==> config.mk <==
export PLATFORM = ihp-sg13g2
export DESIGN_NAME = send_player_input
export DESIGN_NICKNAME = d
export VERILOG_FILES = /design/src/rtl/send_player_input.sv
export SDC_FILE = /design/constraint.sdc
export NUM_CORES = 1
export LEC_CHECK = 0
export BUFFER_PORTS_ARGS = -buffer_cell sg13g2_buf_2
export CAP_MARGIN = 20
export CORE_UTILIZATION = 38
export CTS_CLUSTER_SIZE = 5
export DETAILED_ROUTE_END_ITERATION = 8
export PLACE_DENSITY = 0.61
export SYNTH_ARGS = -nofsm -noshare
export SYNTH_HDL_FRONTEND = slang
export SYNTH_SLANG_ARGS = --single-unit
==> constraint.sdc <==
create_clock -name clk -period 1.06 [get_ports clk]
set_input_delay 0 -clock clk [delete_from_list [all_inputs] [get_ports clk]]
set_output_delay 0 -clock clk [all_outputs]
set_load 0.02 [all_outputs]
==> src/rtl/send_player_input.sv <==
// +-------------------------------------------------------------------------+
// | send_player_input: player-side action transmitter for the player-action |
// | handshake. Optional macro: SEND_PLAYER_INPUT_TIMEOUT_EN (auto action).   |
// | Revision: 1.0                                                           |
// +-------------------------------------------------------------------------+
`default_nettype none

module send_player_input #(
  parameter int unsigned      CNT_W          = 24,
  parameter logic [CNT_W-1:0] TIMEOUT_CYCLES = 24'd10_000_000
) (
  input  logic       clk,
  input  logic       rst,
  input  logic       request_input,
  input  logic       accepted_input,
  input  logic [2:0] sw_action,
  input  logic [7:0] sw_money,
  input  logic       submit,
  input  logic [7:0] player_stack,
  input  logic [7:0] call_amount,
  output logic [2:0] players_input,
  output logic [7:0] players_money,
  output logic       valid_input,
  output logic       waiting_for_player,
  output logic       input_error
);

  typedef enum logic [1:0] {
    S_IDLE            = 2'd0,
    S_WAIT_CHOICE     = 2'd1,
    S_SEND_VALID      = 2'd2,
    S_WAIT_ACCEPT_LOW = 2'd3
  } state_t;

  localparam logic [2:0] ACT_FOLD   = 3'd0;
  localparam logic [2:0] ACT_CHECK  = 3'd1;
  localparam logic [2:0] ACT_CALL   = 3'd2;
  localparam logic [2:0] ACT_RAISE  = 3'd3;
  localparam logic [2:0] ACT_ALL_IN = 3'd4;

`ifdef SEND_PLAYER_INPUT_TIMEOUT_EN
  localparam logic TIMEOUT_EN = 1'b1;
`else
  localparam logic TIMEOUT_EN = 1'b0;
`endif

  localparam logic [CNT_W-1:0] CNT_ONE      = {{(CNT_W-1){1'b0}}, 1'b1};
  localparam logic [CNT_W-1:0] TIMEOUT_LAST = TIMEOUT_CYCLES - CNT_ONE;

  state_t           state_q, state_d;
  logic             sync1_q, sync1_d;
  logic             sync2_q, sync2_d;
  logic             submit_prev_q, submit_prev_d;
  logic             edge_q, edge_d;
  logic [2:0]       players_input_q, players_input_d;
  logic [7:0]       players_money_q, players_money_d;
  logic             valid_q, valid_d;
  logic             input_error_q, input_error_d;
  logic [CNT_W-1:0] cnt_q, cnt_d;

  logic             legal;
  logic [7:0]       legal_money;
  logic             timeout_hit;

  // Legalise the switch selection against this cycle's stack and call amount.
  always_comb begin
    legal       = 1'b0;
    legal_money = 8'd0;
    case (sw_action)
      ACT_FOLD:   legal = 1'b1;
      ACT_CHECK:  legal = (call_amount == 8'd0);
      ACT_CALL: begin
        legal       = 1'b1;
        legal_money = (call_amount < player_stack) ? call_amount : player_stack;
      end
      ACT_RAISE: begin
        legal       = (sw_money > call_amount);
        legal_money = (sw_money < player_stack) ? sw_money : player_stack;
      end
      ACT_ALL_IN: begin
        legal       = 1'b1;
        legal_money = player_stack;
      end
      default: legal = 1'b0;
    endcase
  end

  // In the default build the counter is held at zero and never matters.
  assign timeout_hit = TIMEOUT_EN && (cnt_q == TIMEOUT_LAST);

  always_comb begin
    sync1_d         = submit;
    sync2_d         = sync1_q;
    submit_prev_d   = sync2_q;
    edge_d          = sync2_q & ~submit_prev_q & (state_q == S_WAIT_CHOICE);
    state_d         = state_q;
    players_input_d = players_input_q;
    players_money_d = players_money_q;
    input_error_d   = 1'b0;
    cnt_d           = '0;

    case (state_q)
      S_IDLE: begin
        if (request_input) state_d = S_WAIT_CHOICE;
      end
      S_WAIT_CHOICE: begin
        if (TIMEOUT_EN) cnt_d = cnt_q + CNT_ONE;
        // A withdrawn request beats any simultaneous submission.
        if (!request_input) begin
          state_d = S_IDLE;
        end else if (edge_q && legal) begin
          players_input_d = sw_action;
          players_money_d = legal_money;
          state_d         = S_SEND_VALID;
        end else begin
          if (edge_q) input_error_d = 1'b1;
          if (timeout_hit) begin
            players_input_d = (call_amount == 8'd0) ? ACT_CHECK : ACT_FOLD;
            players_money_d = 8'd0;
            state_d         = S_SEND_VALID;
          end
        end
      end
      S_SEND_VALID: begin
        if (accepted_input) state_d = S_WAIT_ACCEPT_LOW;
      end
      S_WAIT_ACCEPT_LOW: begin
        if (!accepted_input) state_d = S_IDLE;
      end
      default: state_d = S_IDLE;
    endcase

    valid_d = (state_d == S_SEND_VALID);
  end

  always_ff @(posedge clk or negedge rst) begin
    if (!rst) begin
      state_q         <= S_IDLE;
      sync1_q         <= 1'b0;
      sync2_q         <= 1'b0;
      submit_prev_q   <= 1'b0;
      edge_q          <= 1'b0;
      players_input_q <= 3'd0;
      players_money_q <= 8'd0;
      valid_q         <= 1'b0;
      input_error_q   <= 1'b0;
      cnt_q           <= '0;
    end else begin
      state_q         <= state_d;
      sync1_q         <= sync1_d;
      sync2_q         <= sync2_d;
      submit_prev_q   <= submit_prev_d;
      edge_q          <= edge_d;
      players_input_q <= players_input_d;
      players_money_q <= players_money_d;
      valid_q         <= valid_d;
      input_error_q   <= input_error_d;
      cnt_q           <= cnt_d;
    end
  end

  assign players_input      = players_input_q;
  assign players_money      = players_money_q;
  assign valid_input        = valid_q;
  assign input_error        = input_error_q;
  assign waiting_for_player = (state_q == S_WAIT_CHOICE);

endmodule

`default_nettype wire
==> summary.md, run 1 <==
| Metric | Value |
|---|---|
| Well Taps | 0 |
| Crit path max fanout | 5 |
| Drt pass-1 iters | 4 |
| Unrepaired setup endpoints after global routing | true |
| Finished Layout Cells | roughly 310 |
| Worst Tran Pin Value | approximately 0.41 ns |
| Die width | between 100 and 150 um |
| Crit path time final | about 1.1 ns |
| Post-Route WL | 6960 um |
| Top cell type's share of synthesized area | 0.340 |
| Initial antenna violation count | 0 |
| Syn_area_per_cell | about 14 sq um |
| Post-Syn Nets | 228 |
| Maximum root-to-sink buffer count | 2 |
| CP arrival | between 1 and 1.5 ns |
| Tcrit/Tclk final | 0.999 |
| Distinct cells, synth | 29 |
| Final Net Count | 344 |
| Detailed Place HPWL | approximately 5600 um |
| Cell family with most CP delay | simple AND/OR/NAND/NOR gates |
| CTS tree | built |
| Worst VDD drop | between 5 and 6 mV |
| Clock root cell | buf_4 |
| Layout cell share with drive strength beyond 1 | 0.260 |
| # IOs | 46 |
| Largest net degree at the start of global routing | 9 |
| Die Area | roughly 0.014 sq mm |
| Number of clock sinks | 19 |
| Worst-path cell chain | inv_1 -> nor2_1 -> nand3_1 -> nand2b_2 -> buf_8 -> mux2_2 |
| Worst Path Required | ~1.1 ns |
| Clock-pin slew on the worst setup and hold paths | around 0.04 ns |
| CP max stage delay | approximately 0.2 ns |
| Final worst slack | around 0.0009 ns |
| GP Congestion | approximately 0.51 |
| Max Cap Viol | 0 |
| Fill count | 431 |
| Vias | approximately 1.8k |
| Hold WS | between 0.02 and 0.025 ns |
| Vias per Instance | around 5.7 |
| Routed wl Metal4 | between 80 and 90 um |
| DR DRC count | 0 |
| Metal2 usage | 0.168 |
| Gr usage total | 0.0680 |
| Layout area overhead | 43.6% |
| CP Buf/Inv Count | 2 |
| #FFs+latches synth | 19 |
| Status | complete, no violations |
| CP endpoint kind | register |
| Top cells by area, synth | dfrbpq_1, o21ai_1, nand2b_1, nand4_1, mux2_1 |
| Grt total ovfl | 0 |
| DRT iter0 DRCs | 64 |
| Metal2 wire length | ~3800 um |
| Final setup viols | 0 |
| Max-fanout violation count | 0 |
| Skew-Pair Late Insertion Delay | between 0.15 and 0.2 ns |
| ANT cells | 0 |
| Post-synthesis sequential area ratio | 0.340 |
| Final core occ | 0.559 |
| Post-Syn Instances | slightly below 200 |
| Leak | roughly 210 nW |
| Dpl ws | -0.230 ns |
| Worst slew margin | 0.836 |
| Crit Path Category | reg -> reg |
| Metal3 wire length | 3060 um |
| Slew Limit Fails | 0 |
| Max Clk Rate | between 900 and 1000 MHz |
| Power density cells | between 400 and 500 mW/mm^2 |
| Fin. Hold Viols | 0 |
| Most frequent cells in the layout | buf_2, buf_1, o21ai_1, nand2b_1, dfrbpq_1 |
| Num rows | 22 |
| CTS Buf Count | 5 |
| Mapped Area | 0.00273 sq mm |
| Cell taking the most area after synthesis | dfrbpq_1 |
| H-tree lvl count | 2 |
| Yosys warns | 1 |
| Wire length per cell | roughly 22 um |
| Metal4 Usage GRT | 0 |
| Slowest cell on crit path | dfrbpq_1 |
| Worst Skew | about 0.0049 ns |
| Buffers on Ports | 45 |
| Die H | about 120 um |
| GR Layer Usage Metal3 | 0.110 |
| TNS Setup | 0 ns |
| Global-route wire length before repair | approximately 11,000 um |
| Top Usage Layer GRT | Metal2 |
| Worst Hold Class | in -> async |
| Placed Cells | 296 |
| Post-DRT Antenna Nets | 0 |
| Most common cell after layout, fill and taps aside | buf_2 |
| Number of global-route vias before repair | around 1.9k |
| Crit path launch type | register |
| CORE AREA | roughly 0.0070 sq mm |
| Initial core utilization | 0.389 |
-- synthesized netlist by cell type, drive strengths merged --
library cell	number
a21o	3
a21oi	7
a221oi	9
a22oi	2
and2	7
and3	4
and4	2
buf	4
dfrbpq	19
inv	17
mux2	11
nand2	10
nand2b	20
nand3	3
nand3b	1
nand4	15
nor2	9
nor2b	9
nor3	4
nor4	5
o21ai	31
or3	1
xnor2	2
xor2	1
-- layer usage --
layer | share of wire | vias up
Metal1 | - | 957
Metal3 | 0.44 | 25
Metal5 | 0 | -
Metal2 | 0.55 | 802
Metal4 | 0.012 | 0
-- kinds of logic after synthesis --
logic type,after synthesis,synth area share
xor gates and xnor gates,3,0.0159
and+or+nand+nor,90,0.323
buffers and inverters,21,0.0504
DFF,19,0.340
AOI/OAI and AO/OA,52,0.196
muxes,11,0.0750
-- per-stage QoR --
| step | power, mW | area [sq um] |
|---|---|---|
| global route | 1.96 | 3930 |
| floorplan | 1.28 | 2730 |
| detailed placement | 1.51 | 3580 |
| CTS | 1.85 | 3720 |
| finish | 1.87 | 3930 |
| global placement | 1.51 | 3580 |
-- path summary, 6_finish.rpt --
check	start	to	slack [ns]	depth (start not counted)
worst min-delay path	rst	state_q[0]$_DFF_PN0_	0.02	1
max in group asynchronous	rst	players_money[7]$_DFFE_PN0P_	0.75	2
min in group clk	sw_action[0]	players_input[0]$_DFFE_PN0P_	0.08	2
worst min register to register	sync1_q$_DFF_PN0_	submit_prev_d$_DFF_PN0_	0.20	0
worst max-delay path	state_q[0]$_DFF_PN0_	players_input[1]$_DFFE_PN0P_	0.0009	6
worst max register to register	state_q[0]$_DFF_PN0_	players_input[1]$_DFFE_PN0P_	0.0009	6
-- final cells by class --
| cell class | instances | area, sq um | share of cell area |
|---|---|---|---|
| clock buffer | 5 | 72.6 | 0.0185 |
| sequential | 19 | 931 | 0.237 |
| timing repair buffer | 113 | 1130 | 0.287 |
| clock inverter | 1 | 5.44 | 0.00139 |
| inverter | 17 | 94.3 | 0.0240 |
| multi-input combinational | 156 | 1690 | 0.432 |
-- state kept, by name, indices dropped and copies added, names as in the netlist --
signal / count
players_input: 3
submit_prev_d: 1
input_error: 1
edge_q: 1
submit_prev_q: 1
valid_input: 1
state_q: 2
players_money: 8
sync1_q: 1
-- report_power, final --
part | switching (mW) | internal [mW] | total [mW]
Clock | 0.157 | 0.176 | 0.333
Sequential | 0.0199 | 1.05 | 1.07
Combinational | 0.232 | 0.237 | 0.469
Total | 0.409 | 1.46 | 1.87
-- timing repair --
| action | 4_1_cts | 5_1_grt |
|---|---|---|
| setup buffers | 1 | 5 |
| hold buffers | 3 | 0 |
| pin swaps | 3 | 10 |
| setup endpoints to repair | 11 | 14 |
| gates resized for setup | 1 | 20 |
| endpoints found under the hold margin | 4 | 0 |
Power figures use the tool's default switching activity.
==> run 2: changes to the inputs <==
--- a/config.mk
+++ b/config.mk
@@ -7,10 +7,11 @@
 export LEC_CHECK = 0
 export BUFFER_PORTS_ARGS = -buffer_cell sg13g2_buf_2
 export CAP_MARGIN = 20
-export CORE_UTILIZATION = 38
+export CORE_ASPECT_RATIO = 0.7
+export CORE_UTILIZATION = 49
 export CTS_CLUSTER_SIZE = 5
 export DETAILED_ROUTE_END_ITERATION = 8
-export PLACE_DENSITY = 0.61
+export PLACE_DENSITY = 0.76
 export SYNTH_ARGS = -nofsm -noshare
 export SYNTH_HDL_FRONTEND = slang
 export SYNTH_SLANG_ARGS = --single-unit
==> run 2 against run 1 <==
Effect of this change:
- the run now ends with negative setup slack unresolved
- sequential share of layout area is 0.23 points lower
- register-to-register slack hardly changed
- count of clock-buffer cells in the layout unchanged
- sequential power is essentially flat
- setup slack got worse by 0.038 ns
- largest cell class unchanged
- critical path depth is 3 higher
- utilization up 18 points
- critical path type is now in -> reg
- clock power rose by 2%
- highest routed layer is now Metal5
- first-iteration DRC count rose to 3.1 times the previous value
- power rose by 0.94%
- global-route usage is 1.9 points higher
- final cell count increased by 1.9%
==> summary.md, run 2 (synthesis gave the netlist of run 1 again) <==
| Metric | Value |
|---|---|
| Largest net degree at the start of global routing | 9 |
| CP Buf/Inv Count | 2 |
| Metal2 wire length | approximately 3700 um |
| Initial core utilization | 0.509 |
| H-tree lvl count | 2 |
| Storage element area | 931 sq um |
| Worst Tran Pin Value | 0.291 ns |
| Worst Hold Class | in -> async |
| Hold WS | around 0.038 ns |
| Vias | between 1.5k and 2k |
| CP max stage delay | about 0.18 ns |
| Worst slew margin | 0.884 |
| CTS Buf Count | 5 |
| Crit Path Category | in -> reg |
| Worst-path cell chain | buf_2 -> xnor2_1 -> and3_1 -> and4_1 -> a221oi_1 -> o21ai_1 -> nand2b_2 -> buf_8 -> mux2_1 |
| Global-route wire length before repair | between 10,000 and 15,000 um |
| Skew-Pair Late Insertion Delay | 0.19 ns |
| GP Congestion | about 0.53 |
| Final setup viols | 12 |
| Detailed Place HPWL | ~5900 um |
| Post-DRT Antenna Nets | 0 |
| Final Net Count | 350 |
| DR DRC count | 0 |
| CTS tree | built |
| CP endpoint kind | register |
| Grt total ovfl | 0 |
| Max Cap Viol | 0 |
| Status | finished with violations |
| Crit path launch type | primary input |
| Power density cells | ~480 mW/mm^2 |
| Slew Limit Fails | 0 |
| Area occupied by multi-input gates | about 0.0017 sq mm |
| Routed wl Metal4 | 403 um |
| Unrepaired setup endpoints after global routing | true |
| Die width | 124 um |
| Post-Route WL | between 7000 and 8000 um |
| Top Layer Used | Metal5 |
| Cell family with most CP delay | simple AND/OR/NAND/NOR gates |
| Worst Path Required | approximately 1.1 ns |
| Layout area overhead | 45.0% |
| Num rows | 16 |
| Tcrit/Tclk final | 1.03 |
| Failing checks | negative setup slack |
| Number of global-route vias before repair | 1,952 |
| Layout cell share with drive strength beyond 1 | 0.249 |
| Maximum root-to-sink buffer count | 2 |
| Initial antenna violation count | 0 |
| Total Power | around 1.9 mW |
| Vias per Instance | approximately 6 |
| Max Clk Rate | about 900 MHz |
| CP arrival | 1.16 ns |
| ANT cells | 0 |
| CORE AREA | approximately 0.0054 sq mm |
| Max-fanout violation count | 0 |
| Clock root cell | buf_4 |
| Leak | 113 nW |
| Number of flip-flops in the largest register | 8 |
| Drt pass-1 iters | 4 |
| # IOs | between 40 and 50 |
| Clock-pin slew on the worst setup and hold paths | about 0.040 ns |
| Fin. Hold Viols | 0 |
| Metal3 wire length | about 3300 um |
| Crit path max fanout | 8 |
| Crit path time final | around 1.1 ns |
| Die Area | 0.0121 sq mm |
| Gr usage total | 0.0872 |
| Most common cell after layout, fill and taps aside | buf_1 |
| Worst VDD drop | 5.75 mV |
| Wire length per cell | around 23 um |
| Buffers on Ports | between 40 and 50 |
| Die H | around 100 um |
| Number of clock sinks | 19 |
| Slowest cell on crit path | and4_1 |
| Most frequent cells in the layout | buf_1, buf_2, o21ai_1, dfrbpq_1, inv_1 |
| Fill count | roughly 280 |
| Well Taps | 0 |
| Final worst slack | -0.0370 ns |
| Worst Skew | around 0.0076 ns |
| DRT iter0 DRCs | about 200 |
==> run 2: cell types whose count changed in the layout (fill, tap and decap cells not counted), moves of 2 or more <==
cell,previous run,this run
buf_4,9,6
buf_2,52,50
buf_1,47,58
nand2b_1,19,16
nand2b_2,1,4
==> run 2: power breakdown <==
part / switching, mW / internal, mW
combinational: 0.241 / 0.238
sequential: 0.0234 / 1.05
clock: 0.162 / 0.176
==> run 2: final cells by class <==
class                      count  area share
multi-input combinational    156       0.433
clock buffer                   5      0.0183
clock inverter                 1     0.00137
timing repair buffer         119       0.289
sequential                    19       0.235
inverter                      17      0.0233
==> run 2: per-stage QoR <==
step / util / setup TNS (ns) / setup slack, ns / cell area (sq um) / cells
after floorplan: - / -0.475 / -0.0594 / 2730 / 196
after global placement: 0.672 / -2.65 / -0.213 / 3610 / 303
after detailed placement: 0.672 / -3.23 / -0.303 / 3610 / 303
after CTS: 0.720 / -0.0000413 / -0.0000413 / 3870 / 314
after global routing: 0.738 / -1.19 / -0.110 / 3960 / 317
final: 0.738 / -0.267 / -0.0370 / 3960 / 317
==> run 2: worst register-to-register path, stage by stage (launching register included) <==
cell and delay [ns]:
dfrbpq_1 0.20, inv_1 0.09, nor2_1 0.11, nand3_1 0.12
nand2b_2 0.16, buf_8 0.12, mux2_1 0.14
==> run 2: final timing paths <==
check,start,to,slack [ns],cells after the start
max,call_amount[3],players_money[4]$_DFFE_PN0P_,-0.04,9
min,rst,valid_input$_DFF_PN0_,0.04,1
max reg2reg,state_q[0]$_DFF_PN0_,players_money[4]$_DFFE_PN0P_,0,6
min reg2reg,sync1_q$_DFF_PN0_,submit_prev_d$_DFF_PN0_,0.20,0
max in group asynchronous,rst,players_money[4]$_DFFE_PN0P_,0.73,2
min in group clk,sw_action[1],players_input[1]$_DFFE_PN0P_,0.13,3
==> run 2: layer usage <==
layer	global-route usage	vias to the layer above
Metal1	-	975
Metal2	0.220	835
Metal3	0.139	82
Metal4	0.00161	2
Metal5	0	-
==> run 2: what timing repair did <==
action / in CTS / in global routing
setup buffers: 2 / 3
resized for setup: 10 / 10
setup endpoints to repair: 12 / 14
hold buffers: 3 / 0
endpoints found under the hold margin: 4 / 0
pin swaps: 5 / 9
==> run 3: changes to the inputs <==
--- a/config.mk
+++ b/config.mk
@@ -5,13 +5,16 @@
 export SDC_FILE = /design/constraint.sdc
 export NUM_CORES = 1
 export LEC_CHECK = 0
+export ABC_AREA = 1
 export BUFFER_PORTS_ARGS = -buffer_cell sg13g2_buf_2
 export CAP_MARGIN = 20
 export CORE_ASPECT_RATIO = 0.7
 export CORE_UTILIZATION = 49
 export CTS_CLUSTER_SIZE = 5
 export DETAILED_ROUTE_END_ITERATION = 8
-export PLACE_DENSITY = 0.76
+export PLACE_DENSITY = 0.75
+export SKIP_LAST_GASP = 1
+export SLEW_MARGIN = 25
 export SYNTH_ARGS = -nofsm -noshare
 export SYNTH_HDL_FRONTEND = slang
 export SYNTH_SLANG_ARGS = --single-unit
==> run 3 against run 2 <==
Effect of this change:
- the flow now finishes without violations
- sequential share of layout area grew 1.5 points
- synthesized cell count up 23%
- routed wire length shrank 11%
==> summary.md, run 3 <==
| Metric | Value |
|---|---|
| CTS tree | built |
| Post-synth top cells | nand2_1, nand3_1, inv_1 |
| Wire length per cell | between 15 and 20 um |
| Finished Layout Cells | 340 |
| Most common cell after layout, fill and taps aside | nand2_1 |
| # IOs | 46 |
| Mapped Area | approximately 0.0028 sq mm |
| Power density cells | 556 mW/mm^2 |
| Fill count | roughly 320 |
| Slowest cell on crit path | dfrbpq_1 |
| Initial antenna violation count | 0 |
| Syn_area_per_cell | roughly 12 sq um |
| Max Clk Rate | between 1000 and 1500 MHz |
| Number of clock sinks | 19 |
| Post-synthesis sequential area ratio | 0.330 |
| Dpl ws | -0.182 ns |
| Number of flip-flops in the largest register | 8 |
| Largest net degree at the start of global routing | 9 |
| Die width | between 100 and 150 um |
| Tcrit/Tclk final | 0.921 |
| Crit Path Category | reg -> reg |
| Post-Syn Instances | about 240 |
| Worst slew margin | 0.908 |
| Max-fanout violation count | 0 |
| GP Congestion | 0.492 |
| Worst Skew | between 0.0015 and 0.002 ns |
| Post-Syn Nets | 274 |
| Gr usage total | 0.0786 |
| Max Cap Viol | 0 |
| Crit path launch type | register |
| Leak | 124 nW |
| Status | complete, no violations |
| Final setup viols | 0 |
| Layout cell share with drive strength beyond 1 | 0.265 |
| Well Taps | 0 |
| Skew-Pair Late Insertion Delay | 0.18 ns |
| Worst Hold Class | in -> reg |
| Detailed Place HPWL | 5670 um |
| Most frequent cell after synthesis | nand2_1 |
| Vias per Instance | ~5.3 |
| Die H | slightly below 100 um |
| DR DRC count | 0 |
| Clock-pin slew on the worst setup and hold paths | roughly 0.040 ns |
| Num rows | 16 |
| Buffers on Ports | 45 |
| Final core occ | 0.682 |
| Worst Tran Pin Value | around 0.23 ns |
| ANT cells | 0 |
| Worst VDD drop | 5.56 mV |
| Crit path max fanout | 8 |
| CORE AREA | 0.00546 sq mm |
| Drt pass-1 iters | 4 |
| Crit path time final | between 0.9 and 1 ns |
| Post-Route WL | roughly 6600 um |
| Final worst slack | between 0.08 and 0.09 ns |
| Worst Path Required | between 1 and 1.5 ns |
| Prevailing post-synth register cell | dfrbpq_1 |
| Initial core utilization | 0.517 |
| Slew Limit Fails | 0 |
| Area occupied by multi-input gates | approximately 0.0017 sq mm |
| Cell taking the most area after synthesis | dfrbpq_1 |
| Die Area | 0.0124 sq mm |
| Vias | 1,807 |
| CP max stage delay | 0.20 ns |
| Yosys warns | 1 |
| Top cell type's share of synthesized area | 0.330 |
| TNS Setup | 0 ns |
| Top cells by area, synth | dfrbpq_1, nand2_1, nand3_1, a21oi_1, nor2_1 |
| Metal2 wire length | about 3300 um |
| CP arrival | just over 1 ns |
| Metal3 wire length | around 3200 um |
| Storage element area | about 930 sq um |
| Hold WS | 0.0140 ns |
| DRT iter0 DRCs | between 90 and 100 |
| Layout area overhead | 31.9% |
| Number of global-route vias before repair | 1,970 |
| H-tree lvl count | 2 |
| CP endpoint kind | register |
| Clock root cell | buf_4 |
| #FFs+latches synth | 19 |
| Grt total ovfl | 0 |
| Fin. Hold Viols | 0 |
| Routed wl Metal4 | about 90 um |
| Most frequent cells in the layout | nand2_1, buf_2, buf_1, nand3_1, inv_1 |
| Placed Cells | between 300 and 400 |
| Post-DRT Antenna Nets | 0 |
| Worst-path cell chain | nand2b_1 -> nor2_2 -> buf_8 -> buf_1 -> a21oi_1 -> a21oi_1 |
| Global-route wire length before repair | around 11,000 um |
| Maximum root-to-sink buffer count | 2 |
| Most frequent CP cell | a21oi_1 |
| Distinct cells, synth | 23 |
| Final Net Count | about 370 |
| CTS Buf Count | 5 |
==> run 3: changes by cell type in the layout (fill, tap and decap cells not counted), moves of 13 or more <==
cell	delta
nand3_1	+25
nand2b_1	-13
buf_1	-19
o21ai_1	-20
nand4_1	-13
nand2_1	+56
==> run 3: timing repair <==
| item | in CTS | in global routing |
|---|---|---|
| resized for setup | 0 | 7 |
| hold buffers | 1 | 0 |
| hold endpoints to repair | 1 | 0 |
| setup buffers | 0 | 4 |
| endpoints found under the setup margin | 0 | 12 |
==> run 3: path summary, 6_finish.rpt <==
kind / startpoint / to / slack (ns) / depth (start not counted)
setup reg to reg: state_q[1]$_DFF_PN0_ / players_money[1]$_DFFE_PN0P_ / 0.08 / 6
min in group asynchronous: rst / players_money[3]$_DFFE_PN0P_ / 0.04 / 1
setup / recovery: state_q[1]$_DFF_PN0_ / players_money[1]$_DFFE_PN0P_ / 0.08 / 6
max in group asynchronous: rst / players_money[7]$_DFFE_PN0P_ / 0.75 / 2
hold reg to reg: sync1_q$_DFF_PN0_ / submit_prev_d$_DFF_PN0_ / 0.20 / 0
hold / removal: accepted_input / state_q[0]$_DFF_PN0_ / 0.01 / 3
==> run 3: critical path, delay by kind of cell, from the launching register on <==
kind	cells	cell delay (ns)
and+or+nand+nor	2	0.27
DFF	1	0.20
buffers and inverters	2	0.20
AOI/OAI and AO/OA	2	0.18
==> run 3: routing by layer <==
layer   global-route usage  up-vias  share of wire
Metal1                   -     1006              -
Metal2               0.184      773           0.50
Metal3               0.136       28           0.48
Metal4                   0        0          0.014
Metal5                   0        -              0
==> run 3: where the power goes <==
| group | internal (mW) | total [mW] | switching [mW] |
|---|---|---|---|
| combinational | 0.239 | 0.570 | 0.331 |
| clock | 0.176 | 0.322 | 0.146 |
| sequential | 1.14 | 1.18 | 0.0405 |
==> run 3: per-stage QoR <==
step / power (mW) / area (sq um)
6_report: 2.07 / 3720
5_1_grt: 2.19 / 3720
4_1_cts: 2.08 / 3690
3_5_place_dp: 1.75 / 3590
3_3_place_gp: 1.74 / 3590
2_1_floorplan: 1.48 / 2820
==> run 3: layout make-up <==
| cell class | instances | area share |
|---|---|---|
| inverters | 29 | 0.0463 |
| clock inverters | 1 | 0.00146 |
| clock buffers | 5 | 0.0195 |
| flip-flops and latches | 19 | 0.250 |
| repair buffers | 94 | 0.228 |
| multi-input cells | 192 | 0.455 |
==> run 3: cells by family (layout without fill, tap and decap cells) <==
kind of cell / Yosys count / count (layout) / synth area share
buffers and inverters: 31 / 129 / 0.0779
and+or+nand+nor: 151 / 151 / 0.447
DFF: 19 / 19 / 0.330
AOI/OAI and AO/OA: 41 / 41 / 0.145
